$ cat config.mk
export PLATFORM = ihp-sg13g2
export DESIGN_NAME = sp_rd_lvds_rx_flat
export DESIGN_NICKNAME = d
export VERILOG_FILES = /design/src/rtl/sp_rd_lvds_rx_if.sv /design/src/rtl/sp_rd_lvds_rx.sv /design/src/flat_wrapper.sv
export SDC_FILE = /design/constraint.sdc
export NUM_CORES = 1
export LEC_CHECK = 0
export BUFFER_PORTS_ARGS = -buffer_cell sg13g2_buf_2
export CORE_ASPECT_RATIO = 0.9
export CORE_MARGIN = 22
export CORE_UTILIZATION = 45
export DETAILED_ROUTE_END_ITERATION = 10
export PLACE_DENSITY = 0.73
export SETUP_SLACK_MARGIN = 0.15
export SLEW_MARGIN = 20
export SYNTH_ARGS = -nofsm -noshare
export SYNTH_HDL_FRONTEND = slang
export SYNTH_SLANG_ARGS = --single-unit
$ cat constraint.sdc
create_clock -name clk -period 1.6 [get_ports clk]
set_input_delay 0.08 -clock clk [delete_from_list [all_inputs] [get_ports clk]]
set_output_delay 0.08 -clock clk [all_outputs]
set_load 0.03 [all_outputs]
$ cat src/rtl/sp_rd_lvds_rx_if.sv
// Output word stream of the LVDS receiver: FIFO head word with a valid/ready handshake.
// The master side (receiver) drives the word, the slave side (consumer) drives ready.
interface sp_rd_lvds_rx_if #(
  parameter int DOUT_W = 32
);
  logic [DOUT_W-1:0] dout;
  logic              dout_valid;
  logic              dout_ready;

  modport master (output dout, output dout_valid, input dout_ready);
  modport slave  (input dout, input dout_valid, output dout_ready);
endinterface

$ cat src/rtl/sp_rd_lvds_rx.sv
// Serial-parallel LVDS readout receiver: packs lane samples into words and queues them in a FIFO.
// Optional end-of-frame trailer word is compiled in with macro SP_RD_LVDS_TRAILER_EN.
module sp_rd_lvds_rx #(
  parameter int               LANES      = 8,
  parameter logic [LANES-1:0] INV_MASK   = {LANES{1'b1}},
  parameter logic [1:0]       INV_CTRL   = 2'b00,
  parameter int               DOUT_W     = 32,
  parameter int               FIFO_DEPTH = 16
) (
  input  logic                clk,
  input  logic                nrst,
  input  logic                enable,
  input  logic                clr_ovf,
  input  logic [LANES-1:0]    SP_DOUT_P,
  input  logic [LANES-1:0]    SP_DOUT_N,
  input  logic                SP_UPDATE_P,
  input  logic                SP_UPDATE_N,
  input  logic                SP_EOF_P,
  input  logic                SP_EOF_N,
  sp_rd_lvds_rx_if.master     stream,
  output logic                busy,
  output logic                overflow,
  output logic [15:0]         frame_cnt
);

  localparam int SAMPLES = DOUT_W / LANES;
  localparam int CNT_W   = $clog2(SAMPLES + 1);
  localparam int PTR_W   = $clog2(FIFO_DEPTH);

  if (LANES < 1 || LANES > 16) begin : g_badLanes
    $error("sp_rd_lvds_rx: LANES must be within 1..16");
  end
  if (DOUT_W % LANES != 0) begin : g_badWidth
    $error("sp_rd_lvds_rx: DOUT_W must be a multiple of LANES");
  end
  if (FIFO_DEPTH < 4 || (FIFO_DEPTH & (FIFO_DEPTH - 1)) != 0) begin : g_badDepth
    $error("sp_rd_lvds_rx: FIFO_DEPTH must be a power of two >= 4");
  end

`ifdef SP_RD_LVDS_TRAILER_EN
  typedef enum logic [1:0] {IDLE, RUN, FLUSH, TRAILER} state_t;
`else
  typedef enum logic [1:0] {IDLE, RUN, FLUSH} state_t;
`endif

  // Differential receivers are modelled as P AND NOT N, followed by the polarity fix-up.
  logic [LANES-1:0] w_lanes;
  logic             w_upd;
  logic             w_eof;
  assign w_lanes = (SP_DOUT_P & ~SP_DOUT_N) ^ INV_MASK;
  assign w_upd   = (SP_UPDATE_P & ~SP_UPDATE_N) ^ INV_CTRL[0];
  assign w_eof   = (SP_EOF_P & ~SP_EOF_N) ^ INV_CTRL[1];

  logic [LANES-1:0]  r_lanes;
  logic              r_upd;
  logic              r_eof;
  state_t            r_state;
  logic [CNT_W-1:0]  r_cnt;
  logic [DOUT_W-1:0] r_pack;
  logic              r_push;
  logic [DOUT_W-1:0] r_pushData;
  logic              r_wrEn;
  logic [DOUT_W-1:0] r_wrData;
  logic [15:0]       r_frameCnt;
  logic              r_overflow;
`ifdef SP_RD_LVDS_TRAILER_EN
  logic [15:0]       r_wordCnt;
  logic [7:0]        r_trlFrame;
`endif

  logic [DOUT_W-1:0] w_packNext;
  logic [CNT_W-1:0]  w_cntNext;
  logic              w_wordFull;

  always_comb begin
    w_packNext = r_pack;
    for (int s = 0; s < SAMPLES; s++) begin
      if (r_cnt == CNT_W'(s)) w_packNext[s*LANES +: LANES] = r_lanes;
    end
  end

  assign w_cntNext  = r_cnt + CNT_W'(1);
  assign w_wordFull = (w_cntNext == CNT_W'(SAMPLES));

  always_ff @(posedge clk or negedge nrst) begin
    if (!nrst) begin
      r_lanes <= '0;
      r_upd   <= 1'b0;
      r_eof   <= 1'b0;
    end else begin
      r_lanes <= w_lanes;
      r_upd   <= w_upd;
      r_eof   <= w_eof;
    end
  end

  // A word completed in RUN and a partial word in FLUSH both leave through r_push/r_pushData.
  always_ff @(posedge clk or negedge nrst) begin
    if (!nrst) begin
      r_state    <= IDLE;
      r_cnt      <= '0;
      r_pack     <= '0;
      r_push     <= 1'b0;
      r_pushData <= '0;
      r_frameCnt <= '0;
`ifdef SP_RD_LVDS_TRAILER_EN
      r_wordCnt  <= '0;
      r_trlFrame <= '0;
`endif
    end else begin
      r_push <= 1'b0;
      case (r_state)
        IDLE: begin
          if (enable) r_state <= RUN;
        end
        RUN: begin
          if (r_upd) begin
            if (w_wordFull) begin
              r_push     <= 1'b1;
              r_pushData <= w_packNext;
              r_pack     <= '0;
              r_cnt      <= '0;
`ifdef SP_RD_LVDS_TRAILER_EN
              r_wordCnt  <= r_wordCnt + 16'd1;
`endif
            end else begin
              r_pack <= w_packNext;
              r_cnt  <= w_cntNext;
            end
          end
          if (r_eof) r_state <= FLUSH;
        end
        FLUSH: begin
          if (r_cnt != '0) begin
            r_push     <= 1'b1;
            r_pushData <= r_pack;
            r_pack     <= '0;
            r_cnt      <= '0;
`ifdef SP_RD_LVDS_TRAILER_EN
            r_wordCnt  <= r_wordCnt + 16'd1;
`endif
          end
          r_frameCnt <= r_frameCnt + 16'd1;
`ifdef SP_RD_LVDS_TRAILER_EN
          r_trlFrame <= r_frameCnt[7:0];
          r_state    <= TRAILER;
`else
          r_state    <= enable ? RUN : IDLE;
`endif
        end
`ifdef SP_RD_LVDS_TRAILER_EN
        TRAILER: begin
          r_push     <= 1'b1;
          r_pushData <= DOUT_W'({8'hEF, r_trlFrame, r_wordCnt});
          r_wordCnt  <= '0;
          r_state    <= enable ? RUN : IDLE;
        end
`endif
        default: r_state <= IDLE;
      endcase
    end
  end

  // One retiming stage ahead of the FIFO write port sets the pin-to-dout latency.
  always_ff @(posedge clk or negedge nrst) begin
    if (!nrst) begin
      r_wrEn   <= 1'b0;
      r_wrData <= '0;
    end else begin
      r_wrEn   <= r_push;
      r_wrData <= r_pushData;
    end
  end

  logic [DOUT_W-1:0] r_mem [FIFO_DEPTH];
  logic [PTR_W-1:0]  r_wrPtr;
  logic [PTR_W-1:0]  r_rdPtr;
  logic [PTR_W:0]    r_count;
  logic              w_pop;
  logic              w_full;
  logic              w_wrOk;
  logic              w_drop;

  assign w_pop  = (r_count != '0) && stream.dout_ready;
  assign w_full = (r_count == (PTR_W + 1)'(FIFO_DEPTH));
  assign w_wrOk = r_wrEn && (!w_full || w_pop);
  assign w_drop = r_wrEn && w_full && !w_pop;

  always_ff @(posedge clk) begin
    if (w_wrOk) r_mem[r_wrPtr] <= r_wrData;
  end

  always_ff @(posedge clk or negedge nrst) begin
    if (!nrst) begin
      r_wrPtr    <= '0;
      r_rdPtr    <= '0;
      r_count    <= '0;
      r_overflow <= 1'b0;
    end else begin
      if (w_wrOk) r_wrPtr <= r_wrPtr + PTR_W'(1);
      if (w_pop)  r_rdPtr <= r_rdPtr + PTR_W'(1);
      if (w_wrOk && !w_pop)      r_count <= r_count + (PTR_W + 1)'(1);
      else if (!w_wrOk && w_pop) r_count <= r_count - (PTR_W + 1)'(1);
      if (w_drop)       r_overflow <= 1'b1;
      else if (clr_ovf) r_overflow <= 1'b0;
    end
  end

  assign stream.dout       = (r_count != '0) ? r_mem[r_rdPtr] : '0;
  assign stream.dout_valid = (r_count != '0);
  assign busy              = (r_state != IDLE);
  assign overflow          = r_overflow;
  assign frame_cnt         = r_frameCnt;

endmodule

$ cat src/flat_wrapper.sv
// flat-port wrapper written by rule: the top's interface ports become plain ports
module sp_rd_lvds_rx_flat 
#(
  parameter int               LANES      = 8,
  parameter logic [LANES-1:0] INV_MASK   = {LANES{1'b1}},
  parameter logic [1:0]       INV_CTRL   = 2'b00,
  parameter int               DOUT_W     = 32,
  parameter int               FIFO_DEPTH = 16
)
  (clk, nrst, enable, clr_ovf, SP_DOUT_P, SP_DOUT_N, SP_UPDATE_P, SP_UPDATE_N, SP_EOF_P, SP_EOF_N, busy, overflow, frame_cnt, stream_dout, stream_dout_valid, stream_dout_ready);
  sp_rd_lvds_rx_if #(.DOUT_W(DOUT_W)) stream_i ();
  input  logic clk;
  input  logic nrst;
  input  logic enable;
  input  logic clr_ovf;
  input  logic [LANES-1:0] SP_DOUT_P;
  input  logic [LANES-1:0] SP_DOUT_N;
  input  logic SP_UPDATE_P;
  input  logic SP_UPDATE_N;
  input  logic SP_EOF_P;
  input  logic SP_EOF_N;
  output logic busy;
  output logic overflow;
  output logic [15:0] frame_cnt;
  output wire logic [$bits(stream_i.dout)-1:0] stream_dout;
  output wire logic [$bits(stream_i.dout_valid)-1:0] stream_dout_valid;
  input wire logic [$bits(stream_i.dout_ready)-1:0] stream_dout_ready;
  assign stream_dout = stream_i.dout;
  assign stream_dout_valid = stream_i.dout_valid;
  assign stream_i.dout_ready = stream_dout_ready;
  sp_rd_lvds_rx #(.LANES(LANES), .INV_MASK(INV_MASK), .INV_CTRL(INV_CTRL), .DOUT_W(DOUT_W), .FIFO_DEPTH(FIFO_DEPTH)) u_core (.clk(clk), .nrst(nrst), .enable(enable), .clr_ovf(clr_ovf), .SP_DOUT_P(SP_DOUT_P), .SP_DOUT_N(SP_DOUT_N), .SP_UPDATE_P(SP_UPDATE_P), .SP_UPDATE_N(SP_UPDATE_N), .SP_EOF_P(SP_EOF_P), .SP_EOF_N(SP_EOF_N), .stream(stream_i), .busy(busy), .overflow(overflow), .frame_cnt(frame_cnt));
endmodule
# Yosys cells after proc, flatten, opt, wreduce, memory -nomap -nowiden
# Memories as Yosys holds them, arrays and structs flattened.
# Index checks and enable logic that the tools add are counted.
[totals]
regBits = 143
ram_bits = 512
in_bits = 25
output_inout_bits = 51
elab_cells = 93
n_memories = 1
[memory_table]
columns = ["name", "words", "width", "read_ports", "rd_clocked_by_memory_dff", "wr", "line", "text"]
rows = [
  ["u_core.r_mem", 16, 32, 1, 0, 1, "sp_rd_lvds_rx.sv:175", "logic [DOUT_W-1:0] r_mem [FIFO_DEPTH];"],
]
[classes]
n_addsub = 6
eq_ne = 12
mux = 31
bitwise_logic = 7
n_reduce_logical = 21
[ops]
columns = ["op", "n"]
rows = [
  ["two-way mux 32 bit", 7],
  ["case mux 32 bit (2 select lines)", 2],
  ["two-way mux 8 bit", 4],
  ["adder 16 x 1 -> 16 bit, second input constant", 1],
  ["inverter 8 bit", 2],
  ["two-way mux 5 bit", 2],
  ["two-way mux 3 bit", 3],
  ["adder 4 x 1 -> 4 bit, second input constant", 2],
  ["bitwise AND 8 bit", 1],
  ["two-way mux 1 bit", 8],
  ["inequality test 2 x 1 -> 1 bit, second input constant", 4],
  ["nonzero test 2 bit", 4],
  ["equality test 3 x 2 -> 1 bit, second input constant", 2],
  ["logical AND 1 bit", 6],
  ["case mux 2 bit (3 select lines)", 1],
  ["case mux 3 bit (2 select lines)", 1],
  ["adder 5 x 1 -> 5 bit, second input constant", 1],
  ["equality test 5 bit, second input constant", 1],
  ["nonzero test 5 bit", 1],
  ["subtractor 5 x 1 -> 5 bit, second input constant", 1],
  ["two-way mux 2 bit", 2],
  ["AND reduction 4 bit", 1],
  ["adder 3 x 1 -> 3 bit, second input constant", 1],
  ["equality test 3 x 1 -> 1 bit, second input constant", 1],
  ["14 further kinds", 18],
]

# Longest topological paths before layout
# Gate-level depths: netlist of the first run.
[depth]
ltp_word = 8
ltp_mapped = 9
ltp_nobuf = 4

# Worst setup path after synthesis of the first run
# Ideal clock, no wire load.
[synth_timing]
path_kind = "flip-flop to output port"
start = "register u_core.r_rdPtr[0]"
end = "output port stream_dout[19]"
arrival_time_ns = 1.140
t_required_ns = 1.520
slack_ns = 0.380
stages_incl_launch_ff = 6
n_path_buf = 2
cell_sequence = "dfrbpq_1 buf_8 buf_1 mux4_1 o21ai_1 a21oi_1"
[synth_between]
elab_chain_cells = 2
[synth_lines]
columns = ["item", "line", "text"]
rows = [
  ["start, declared", "sp_rd_lvds_rx.sv:177", "logic [PTR_W-1:0] r_rdPtr;"],
  ["start signal, assigned", "sp_rd_lvds_rx.sv:201", "if (w_pop) r_rdPtr <= r_rdPtr + PTR_W'(1);"],
  ["memory read (16 x 32 bit)", "--", ""],
  ["two-way mux 32 bit", "sp_rd_lvds_rx.sv:209", "assign stream.dout = (r_count != '0) ? r_mem[r_rdPtr] : '0;"],
  ["end, declared", "flat_wrapper.sv:25", "output wire logic [$bits(stream_i.dout)-1:0] stream_dout;"],
]
# No other way between the ends.

# Worst setup path in the final report of the first run
[layout_timing]
start = "register u_core.r_rdPtr[1]"
end = "output port stream_dout[0]"
# The elaborated chain is that of the path after synthesis.

==> flow_summary.yaml, run 1 <==
floorplan:
  initial_utilization_pct: 45.6
  fp.coreArea_um2: 121000
  die_height_um: 377
  die_width_um: 414
  nWellTaps: 0
  floorplan.die_area_um2: 156000
  core.rowCount: 87
  io_pins: 76
hold_path:
  min_from: "stream_dout_ready"
  min_path_cells: 4
  min-delay-path-class: "in -> reg"
  hold_end: "u_core.r_count[0]"
sta:
  max_clock_freq_mhz: 620
  final-hold-violation-count: 0
  maxSlewViolCount: 0
  rsz0062_at_grt: "yes"
  worst_clock_skew_ns: 0.00962
  maxSlewHeadroom_pct: 84.6
  setup_ws_ns: -0.0141
  setup-violations-final: 2
  fin_hold_ws_ns: 0.112
  fin_crit_ns: 1.61
  min_period_over_period_pct: 101
  number_of_max_fanout_violations_in_the_final_report: 1
  worst_pin_slew_ns: 0.385
logic_synthesis:
  ys_seq_elements: 655
  ys_dominant_reg_cell: "sg13g2_dfrbpq_1"
  post_synth.cell_area_avg_um2: 27.6
  yosysSeqAreaShare_pct: 58.0
  postSynthCellCount: 2006
  netlist_area_um2: 55300
  yosys_cell_types: 39
  synth_warnings: 1
critical_path:
  worst-endpoint-arrival_ns: 1.53
  reg2reg_launch_point: "u_core.r_count[0]"
  critical_path_peak_fanout: 5
  reg2reg_depth: 8
  critical_path_start_type: "flip-flop"
  critical_path_class: "reg -> out"
  critical_path.reg2reg.endpoint: "u_core.r_mem[8][25]"
  cp-end-kind: "primary output"
  worst_ep_required_time_ns: 1.52
  setup_slack_of_the_worst_register_to_register_path_ns: 0.21
placement:
  hpwlAfterDp_um: 70900
  placed_cells_incl_taps: 2656
  finalWeightedCongestion: 0.501
  port_buffers: 75
clock_tree:
  cts.clk_slew.worst_paths_ns: 0.02
  cts_tree: "built"
  max-clock-path-buffers: 3
  worst_skew_pair.late_latency_ns: 0.35
  clock_sink_count: 655
  clock_tree.htree_level_count: 4
  cts_made_buffers: 99
  ctsRootBufferMaster: "sg13g2_buf_16"
global_route:
  grt_start_max_net_pins: 17
  grt.busiest_layer: "Metal2"
  antenna_found_initial: 0
  grt_util_all_layers_pct: 8.10
  first_global_vias: 19300
  global_route_overflow: 0
  gr-usage-metal4_pct: 0
  grtUsagemetal2_pct: 19.4
  first_pass_grt_wire_length_um: 147000
  gr-usage-metal3_pct: 13.6
drt:
  drc_errors: 0
  num_vias: 17600
  routed_wire_length_per_instance_um: 34.4
  first_iter_violations: 817
  drt-total-wl_um: 98200
  routed_via_density: 6.16
  drt-pass1-iter-count: 7
  postRouteAntennaNets: 0
power_and_ir_drop:
  switchingPower_w: 0.0116
  power_frac_seq_pct: 46.3
  power_switching_share_pct: 21.1
  power.share.clock_pct: 27.7
  power_density_nw_per_um2: 814
  power_w: 0.0549
  power.combinational.fraction_pct: 26.0
  power.static_leakage_nw: 3960
  internal-power_w: 0.0433
  power.ir.vdd_worst_uv: 53900
layout:
  layout-drive-gt1-share_pct: 15.4
  layout-area-overhead-vs-synth_pct: 21.9
  finish.cell_count_without_fillers: 2858
  nets: 2870
  antenna_cells_inserted: 0
  fill_cells: 5804
outcome:
  failed_checks: "fanout limit, setup timing"
  run_status: "complete, but fails checks"
job:
  maxCapViolations: 0
==> Yosys cell counts (14+ instances only) <==
| master | number | share of area, % |
|---|---|---|
| sg13g2_nand2_1 | 22 | 0.29 |
| sg13g2_o21ai_1 | 80 | 1.3 |
| sg13g2_buf_16 | 14 | 1.1 |
| sg13g2_mux4_1 | 128 | 8.8 |
| sg13g2_a21o_1 | 17 | 0.39 |
| sg13g2_inv_1 | 22 | 0.22 |
| sg13g2_buf_8 | 64 | 2.7 |
| sg13g2_buf_4 | 33 | 0.87 |
| sg13g2_buf_2 | 35 | 0.57 |
| sg13g2_and2_1 | 30 | 0.49 |
| sg13g2_dfrbpq_1 | 655 | 58 |
| sg13g2_buf_1 | 90 | 1.2 |
| sg13g2_a21oi_1 | 36 | 0.59 |
| sg13g2_nand2b_1 | 47 | 0.77 |
| sg13g2_mux2_1 | 613 | 20 |
| sg13g2_xnor2_1 | 18 | 0.47 |
==> flip-flops by register name (all words and copies together) (netlist names) <==
register,cells
u_core.r_mem,512
u_core.r_pack,32
u_core.r_pushData,32
u_core.r_wrData,32
u_core.frame_cnt,16
u_core.r_lanes,8
u_core.r_count,5
u_core.r_rdPtr,4
u_core.r_wrPtr,4
u_core.r_cnt,3
u_core.r_state,2
u_core.overflow,1
u_core.r_eof,1
u_core.r_push,1
u_core.r_upd,1
u_core.r_wrEn,1
==> cell type report <==
class                   instances  area [um^2]  share of cell area (%)
tie cells                     512         3720                    5.51
inverters                      23          127                   0.188
clock buffers                 113         5130                    7.60
clock inverters                 1         5.44                 0.00808
multi-input cells            1091        19600                    29.1
flip-flops and latches        655        32100                    47.6
repair buffers                463         6680                    9.91
==> cells by family (layout without fill, tap and decap cells) <==
group / Yosys count / count (layout) / share of synthesized area, %
AOI/OAI and AO/OA: 146 / 146 / 2.59
xor gates and xnor gates: 27 / 27 / 0.709
buffers and inverters: 259 / 600 / 6.73
DFF: 655 / 655 / 58.0
muxes: 741 / 741 / 28.9
other: 1 / 512 / 0.0131
and+or+nand+nor: 177 / 177 / 3.01
==> power groups by stage <==
| stage | clock network, W | logic, W | registers [W] |
|---|---|---|---|
| 6_report | 0.0152 | 0.0143 | 0.0254 |
| 5_1_grt | 0.0159 | 0.0150 | 0.0256 |
| 4_1_cts | 0.0153 | 0.0134 | 0.0254 |
| 3_5_place_dp | 0 | 0.0112 | 0.0256 |
| 3_3_place_gp | 0 | 0.0111 | 0.0255 |
| 2_1_floorplan | 0 | 0.00891 | 0.0250 |
==> how the worst max path moves through the flow <==
stage                      start                    to  slack, ns  depth (start not counted)
3_3_place_gp   u_core.r_count[0]       stream_dout[28]       0.05                          8
6_report       u_core.r_rdPtr[1]        stream_dout[0]      -0.01                          7
4_1_cts        u_core.r_rdPtr[1]       stream_dout[11]      -0.07                          8
3_5_place_dp   u_core.r_count[0]  u_core.r_mem[10][15]       0.04                          6
5_1_grt        u_core.r_rdPtr[1]       stream_dout[13]      -0.15                          8
2_1_floorplan  u_core.r_rdPtr[0]       stream_dout[19]       0.38                          5
==> worst max-delay path: stages (launching register included) <==
cell	delay, ns
sg13g2_dfrbpq_2	0.19
sg13g2_buf_8	0.10
sg13g2_buf_16	0.09
sg13g2_buf_16	0.07
sg13g2_mux4_1	0.22
sg13g2_o21ai_1	0.22
sg13g2_a21oi_2	0.17
sg13g2_buf_8	0.12
==> layout by cell type, fill, tap and decap left out, types with 18 or more instances in the layout <==
| cell | n |
|---|---|
| sg13g2_dfrbpq_1 | 648 |
| sg13g2_nand2_1 | 21 |
| sg13g2_buf_2 | 104 |
| sg13g2_buf_4 | 43 |
| sg13g2_buf_8 | 81 |
| sg13g2_mux2_1 | 611 |
| sg13g2_inv_1 | 23 |
| sg13g2_o21ai_1 | 80 |
| sg13g2_buf_1 | 179 |
| sg13g2_tiehi | 512 |
| sg13g2_a21oi_2 | 29 |
| sg13g2_and2_1 | 29 |
| sg13g2_buf_16 | 147 |
| sg13g2_mux4_1 | 128 |
| sg13g2_nand2b_1 | 47 |
| sg13g2_xnor2_1 | 18 |
| sg13g2_dlygate4sd3_1 | 22 |
==> stage by stage <==
step	worst slack [ns]	setup TNS (ns)	utilization (%)	instance area, um^2
2_1_floorplan	0.380	0	-	59000
3_5_place_dp	0.0389	0	48.7	59100
3_3_place_gp	0.0533	0	48.7	59100
6_report	-0.0141	-0.0185	55.5	67400
5_1_grt	-0.149	-3.17	55.5	67400
4_1_cts	-0.0743	-0.554	54.8	66500
==> per-layer routing <==
metal / routed length, um / vias to the layer above / share of wire, %
Metal1: - / 9028 / -
Metal2: 51700 / 8372 / 53
Metal3: 45100 / 202 / 46
Metal4: 1340 / 2 / 1.4
Metal5: 6 / - / 0.0061
==> repair_timing <==
item / 4_1_cts / 5_1_grt
endpoints found under the hold margin: 13 / 0
hold buffers: 22 / 0
pin swaps: 23 / 28
setup buffers: 30 / 36
resized for setup: 191 / 62
setup endpoints to repair: 77 / 397
(Power assumes the default switching activity.)
==> inputs of run 2 (changes only) <==
--- a/config.mk
+++ b/config.mk
@@ -11,8 +11,9 @@
 export CORE_UTILIZATION = 45
 export DETAILED_ROUTE_END_ITERATION = 10
 export PLACE_DENSITY = 0.73
+export RECOVER_POWER = 100
 export SETUP_SLACK_MARGIN = 0.15
-export SLEW_MARGIN = 20
+export SLEW_MARGIN = 30
 export SYNTH_ARGS = -nofsm -noshare
 export SYNTH_HDL_FRONTEND = slang
 export SYNTH_SLANG_ARGS = --single-unit
==> run 2 against run 1 <==
Against the previous run:
- the run still ends with fanout limit, setup timing unresolved
- register-to-register slack got worse by 0.25 ns
- sequential power about the same
- via count decreased by 0.27%
==> flow_summary.yaml, run 2 (synthesis results as in run 1) <==
outcome:
  run_status: "complete, but fails checks"
  failed_checks: "fanout limit, setup timing"
power_and_ir_drop:
  power_density_nw_per_um2: 818
  power_w: 0.0548
  power.ir.vdd_worst_uv: 56200
  power.static_leakage_nw: 3970
placement:
  port_buffers: 75
  placed_cells_incl_taps: 2656
  placement.cell_area_um2: 59100
  hpwlAfterDp_um: 70900
  finalWeightedCongestion: 0.501
critical_path:
  reg2reg_depth: 7
  worst-endpoint-arrival_ns: 1.86
  crit_path_top_delay_cell: "sg13g2_buf_2"
  critical_path_peak_fanout: 8
  path_common_cell: "sg13g2_buf_1"
  critical_path.reg2reg.endpoint: "u_core.r_mem[7][2]"
  critical_path_class: "reg -> reg"
  cp-end-kind: "flip-flop"
  setup_slack_of_the_worst_register_to_register_path_ns: -0.04
  worst_ep_required_time_ns: 1.82
  critical_path.cell_chain: "nor4_1 -> buf_1 -> buf_1 -> a21oi_2 -> nand2_1 -> buf_2 -> mux2_1"
  timing.critical_path.slowest_cell_delay_ns: 0.25
  reg2reg_launch_point: "u_core.r_count[0]"
  critical_path_start_type: "flip-flop"
  setup.worst_path.start: "u_core.r_count[0]"
hold_path:
  min_path_cells: 4
  min-delay-path-class: "in -> reg"
  hold_end: "u_core.r_count[0]"
  min_from: "stream_dout_ready"
drt:
  num_vias: 17600
  drt-total-wl_um: 98300
  routed_via_density: 6.14
  first_iter_violations: 821
  drt-pass1-iter-count: 7
  drc_errors: 0
  routed_wire_length_per_instance_um: 34.4
  postRouteAntennaNets: 0
floorplan:
  nWellTaps: 0
  fp.coreArea_um2: 121000
  die_width_um: 414
  die_height_um: 377
  floorplan.die_area_um2: 156000
  io_pins: 76
  initial_utilization_pct: 45.6
  core.rowCount: 87
clock_tree:
  clock_tree.htree_level_count: 4
  max-clock-path-buffers: 3
  clock_sink_count: 655
  cts_made_buffers: 99
  cts.clk_slew.worst_paths_ns: 0.02
  ctsRootBufferMaster: "sg13g2_buf_16"
  cts_tree: "built"
  worst_skew_pair.late_latency_ns: 0.35
sta:
  setup_ws_ns: -0.0429
  setup-violations-final: 43
  final-hold-violation-count: 0
  min_period_over_period_pct: 103
  number_of_max_fanout_violations_in_the_final_report: 1
  maxSlewHeadroom_pct: 84.5
  worst_clock_skew_ns: 0.0120
  fin_hold_ws_ns: 0.110
  fin_crit_ns: 1.64
  rsz0062_at_grt: "yes"
  maxSlewViolCount: 0
  max_clock_freq_mhz: 609
  worst_pin_slew_ns: 0.388
layout:
  layout.core_utilization_pct: 55.2
  layout-drive-gt1-share_pct: 13.4
  layout.cells.most_common: "sg13g2_dfrbpq_1"
  finish.cell_count_without_fillers: 2858
  mostFrequentLayoutCells: "649 x sg13g2_dfrbpq_1, 611 x sg13g2_mux2_1, 512 x sg13g2_tiehi, 219 x sg13g2_buf_1, 147 x sg13g2_buf_16"
  largest-register: "u_core.r_mem"
  nets: 2870
  largest_register_ffs: 512
  layout-area-overhead-vs-synth_pct: 21.1
  antenna_cells_inserted: 0
  stdcell_area_um2: 67000
global_route:
  first_global_vias: 19300
  global_route_overflow: 0
  antenna_found_initial: 0
  grt_start_max_net_pins: 17
  grt_util_all_layers_pct: 8.10
  first_pass_grt_wire_length_um: 147000
job:
  maxCapViolations: 0
run 2: cell types whose count changed in the layout (fill, tap and decap cells not counted), moves of 5 or more:
cell / previous run / this run
sg13g2_buf_1: 179 / 219
sg13g2_buf_2: 104 / 87
sg13g2_buf_8: 81 / 65
sg13g2_buf_4: 43 / 36
sg13g2_nand2_1: 21 / 26
sg13g2_nand2_2: 9 / 4
run 2: per-layer routing:
layer	global-route usage, %	wire (um)
Metal2	19.4	52100
Metal3	13.6	45200
Metal4	0	1020
Metal5	0	0
run 2: worst max path at each step:
stage                            to
6_report         u_core.r_mem[7][2]
5_1_grt             stream_dout[13]
4_1_cts             stream_dout[11]
3_5_place_dp   u_core.r_mem[10][15]
3_3_place_gp        stream_dout[28]
2_1_floorplan       stream_dout[19]
run 2: final cells by class:
type / count / area (um^2)
clock buffer: 113 / 5130
clock inverter: 1 / 5.44
fill: 5865 / 54400
inverter: 23 / 127
multi-input combinational: 1091 / 19600
sequential: 655 / 32100
tie: 512 / 3720
timing repair buffer: 463 / 6340
run 2: worst max-delay path: cells and delay by family (launching register included):
family	cells	cell delay (ns)
buffers and inverters	3	0.57
AND/OR/NAND/NOR	2	0.41
flip-flops	1	0.23
multiplexers	1	0.20
AO/OA/AOI/OAI	1	0.10
run 2: report_power, final:
group          internal (W)  switching, W
clock network        0.0102       0.00497
logic               0.00853       0.00567
registers            0.0245      0.000922
total                0.0432        0.0116
run 2: repair_timing:
| action | 4_1_cts | 5_1_grt |
|---|---|---|
| endpoints found under the setup margin | 77 | 397 |
| hold buffers | 22 | 0 |
| hold endpoints to repair | 13 | 0 |
| setup buffers | 30 | 36 |
| pin swaps | 23 | 28 |
| resized for setup | 191 | 62 |
run 2: stage by stage:
stage	setup WS (ns)	TNS (ns)
global placement	0.0533	0
CTS	-0.0743	-0.554
finish	-0.0429	-0.658
global route	-0.149	-24.51
detailed placement	0.0389	0
floorplan	0.380	0
==> inputs of run 3 (changes only) <==
--- a/config.mk
+++ b/config.mk
@@ -5,9 +5,10 @@
 export SDC_FILE = /design/constraint.sdc
 export NUM_CORES = 1
 export LEC_CHECK = 0
+export ABC_AREA = 1
 export BUFFER_PORTS_ARGS = -buffer_cell sg13g2_buf_2
 export CORE_ASPECT_RATIO = 0.9
-export CORE_MARGIN = 22
+export CORE_MARGIN = 24
 export CORE_UTILIZATION = 45
 export DETAILED_ROUTE_END_ITERATION = 10
 export PLACE_DENSITY = 0.73
==> run 3 against run 2 <==
Against the previous run:
- the flow still finishes with violations (fanout limit, setup timing)
- sequential share of layout area is 1.8 points lower
- largest power group unchanged
- wire length is 17% higher
- setup slack better by 0.0065 ns
- first-iteration DRC count is 57% higher
- critical path type is now reg -> out
- utilization is 3.3 points higher
==> flow_summary.yaml, run 3 <==
outcome:
  run_status: "complete, but fails checks"
  failed_checks: "fanout limit, setup timing"
critical_path:
  cp-end-kind: "primary output"
  worst-endpoint-arrival_ns: 1.56
  critPathTopFamily: "buffers and inverters"
  worst_ep_required_time_ns: 1.52
  timing.critical_path.slowest_cell_delay_ns: 0.25
  critical_path.cell_chain: "inv_4 -> buf_8 -> buf_16 -> buf_8 -> nand2b_1 -> nand3_1 -> nand3_1 -> nand3_1 -> a21oi_2 -> buf_8"
  cp.buffers_inverters: 5
  setup_slack_of_the_worst_register_to_register_path_ns: -0.03
  critical_path_start_type: "flip-flop"
  critical_path_class: "reg -> out"
  critical_path_peak_fanout: 6
  crit_path_top_delay_cell: "sg13g2_dfrbpq_2"
power_and_ir_drop:
  power_density_nw_per_um2: 977
  power.static_leakage_nw: 3630
  power.ir.vdd_worst_uv: 37600
clock_tree:
  cts.clk_slew.worst_paths_ns: 0.03
  ctsRootBufferMaster: "sg13g2_buf_16"
  clock_tree.htree_level_count: 4
  max-clock-path-buffers: 3
  worst_skew_pair.late_latency_ns: 0.35
  clock_sink_count: 655
  cts_tree: "built"
  cts_made_buffers: 99
logic_synthesis:
  synth.area.top_cells: "sg13g2_dfrbpq_1 59%, sg13g2_o21ai_1 9.6%, sg13g2_nand2_1 8.8%"
  yosys_cell_types: 31
  ys_seq_elements: 655
  synth.top_cell.area_share_pct: 58.8
  synth.most_common_cell: "sg13g2_nand2_1"
  synth_top_cells_by_count: "661 x sg13g2_nand2_1, 655 x sg13g2_dfrbpq_1, 578 x sg13g2_o21ai_1"
  post_synth.cell_area_avg_um2: 16.9
  yosysSeqAreaShare_pct: 58.8
  synth_warnings: 1
  netlist_area_um2: 54600
  ys_dominant_reg_cell: "sg13g2_dfrbpq_1"
  postSynthCellCount: 3229
  post-synth-top-area-cell: "sg13g2_dfrbpq_1"
global_route:
  global_route_overflow: 0
  grt_start_max_net_pins: 17
  first_pass_grt_wire_length_um: 174000
  grt_util_all_layers_pct: 9.33
  antenna_found_initial: 0
  first_global_vias: 25100
layout:
  largest-register: "u_core.r_mem"
  layout-area-overhead-vs-synth_pct: 27.6
  layout.cells.most_common: "sg13g2_dfrbpq_1"
  antenna_cells_inserted: 0
  nets: 4264
  largest_register_ffs: 512
  layout-drive-gt1-share_pct: 13.0
  mostFrequentLayoutCells: "647 x sg13g2_dfrbpq_1, 645 x sg13g2_nand2_1, 578 x sg13g2_o21ai_1, 512 x sg13g2_tiehi, 324 x sg13g2_nand3_1"
  stdcell_area_um2: 69700
placement:
  hpwlAfterDp_um: 83400
  placement.setup.worst_slack_ns: -0.0644
  port_buffers: 75
  finalWeightedCongestion: 0.489
  placement.cell_area_um2: 60700
drt:
  routed_wire_length_per_instance_um: 27.1
  drt-pass1-iter-count: 5
  first_iter_violations: 1290
  num_vias: 25000
  drc_errors: 0
  drt-total-wl_um: 115000
  postRouteAntennaNets: 0
  routed_via_density: 5.89
floorplan:
  floorplan.die_area_um2: 157000
  core.rowCount: 86
  die_height_um: 378
  io_pins: 76
  die_width_um: 415
  initial_utilization_pct: 45.8
  fp.coreArea_um2: 119000
  nWellTaps: 0
sta:
  setup-violations-final: 18
  max_clock_freq_mhz: 611
  worst_clock_skew_ns: 0.0129
  maxSlewViolCount: 0
  setup_ws_ns: -0.0363
  final-hold-violation-count: 0
  min_period_over_period_pct: 102
  maxSlewHeadroom_pct: 88.4
  worst_pin_slew_ns: 0.292
  number_of_max_fanout_violations_in_the_final_report: 1
  fin_crit_ns: 1.64
  rsz0062_at_grt: "yes"
job:
  maxCapViolations: 0
hold_path:
  min-delay-path-class: "reg -> reg"
-- run 3: final timing paths --
check / startpoint / end / cells after the start
min in group asynchronous: nrst / u_core.r_pushData[13] / 2
worst min-delay path: u_core.r_push / u_core.r_wrEn / 0
max in group asynchronous: nrst / u_core.r_pushData[1] / 4
worst max-delay path: u_core.r_rdPtr[0] / stream_dout[21] / 10
worst min register to register: u_core.r_push / u_core.r_wrEn / 0
worst max register to register: u_core.r_count[3] / u_core.r_mem[7][30] / 11
-- run 3: layout make-up --
| cell class | count | area, um^2 |
|---|---|---|
| clock buffers | 113 | 5130 |
| clock inverters | 1 | 5.44 |
| inverters | 111 | 648 |
| tie cells | 512 | 3720 |
| flip-flops and latches | 655 | 32100 |
| fillers | 6036 | 49600 |
| repair buffers | 677 | 8940 |
| multi-input cells | 2183 | 19100 |
-- run 3: what timing repair did --
item,CTS,global route
gates resized for setup,325,184
hold buffers,22,1
pin swaps,85,88
setup endpoints to repair,343,473
hold endpoints to repair,12,1
setup buffers,41,42
-- run 3: per-layer routing --
metal / wire, um / global-route usage (%)
Metal2: 57500 / 21.6
Metal3: 53300 / 16.0
Metal4: 4460 / 0.304
Metal5: 50 / 0
-- run 3: cells by family (layout without fill, tap and decap cells) --
group / count (synthesis) / in the layout / share of synthesized area (%)
flops: 655 / 655 / 58.8
xor+xnor: 19 / 19 / 0.505
compound gates: 833 / 833 / 14.1
other cells: 1 / 512 / 0.0133
buf+inv: 390 / 902 / 6.68
mux: 1 / 1 / 0.0332
simple gates: 1330 / 1330 / 19.9
-- run 3: metrics by stage --
stage	total power, W	hold WS, ns	cells	setup TNS [ns]	utilization [%]
2_1_floorplan	0.0424	0.133	3740	0	-
3_3_place_gp	0.0481	0.186	4032	-0.0148	50.9
3_5_place_dp	0.0486	0.194	4032	-0.333	50.9
4_1_cts	0.0671	0.00639	4209	-1.20	57.6
5_1_grt	0.0709	0.147	4252	-31.43	58.4
6_report	0.0681	0.200	4252	-0.213	58.4
-- run 3: where the power goes --
part	internal, W	switching, W	total (W)
logic	0.00925	0.0108	0.0201
clock network	0.0102	0.00502	0.0153
registers	0.0305	0.00220	0.0327
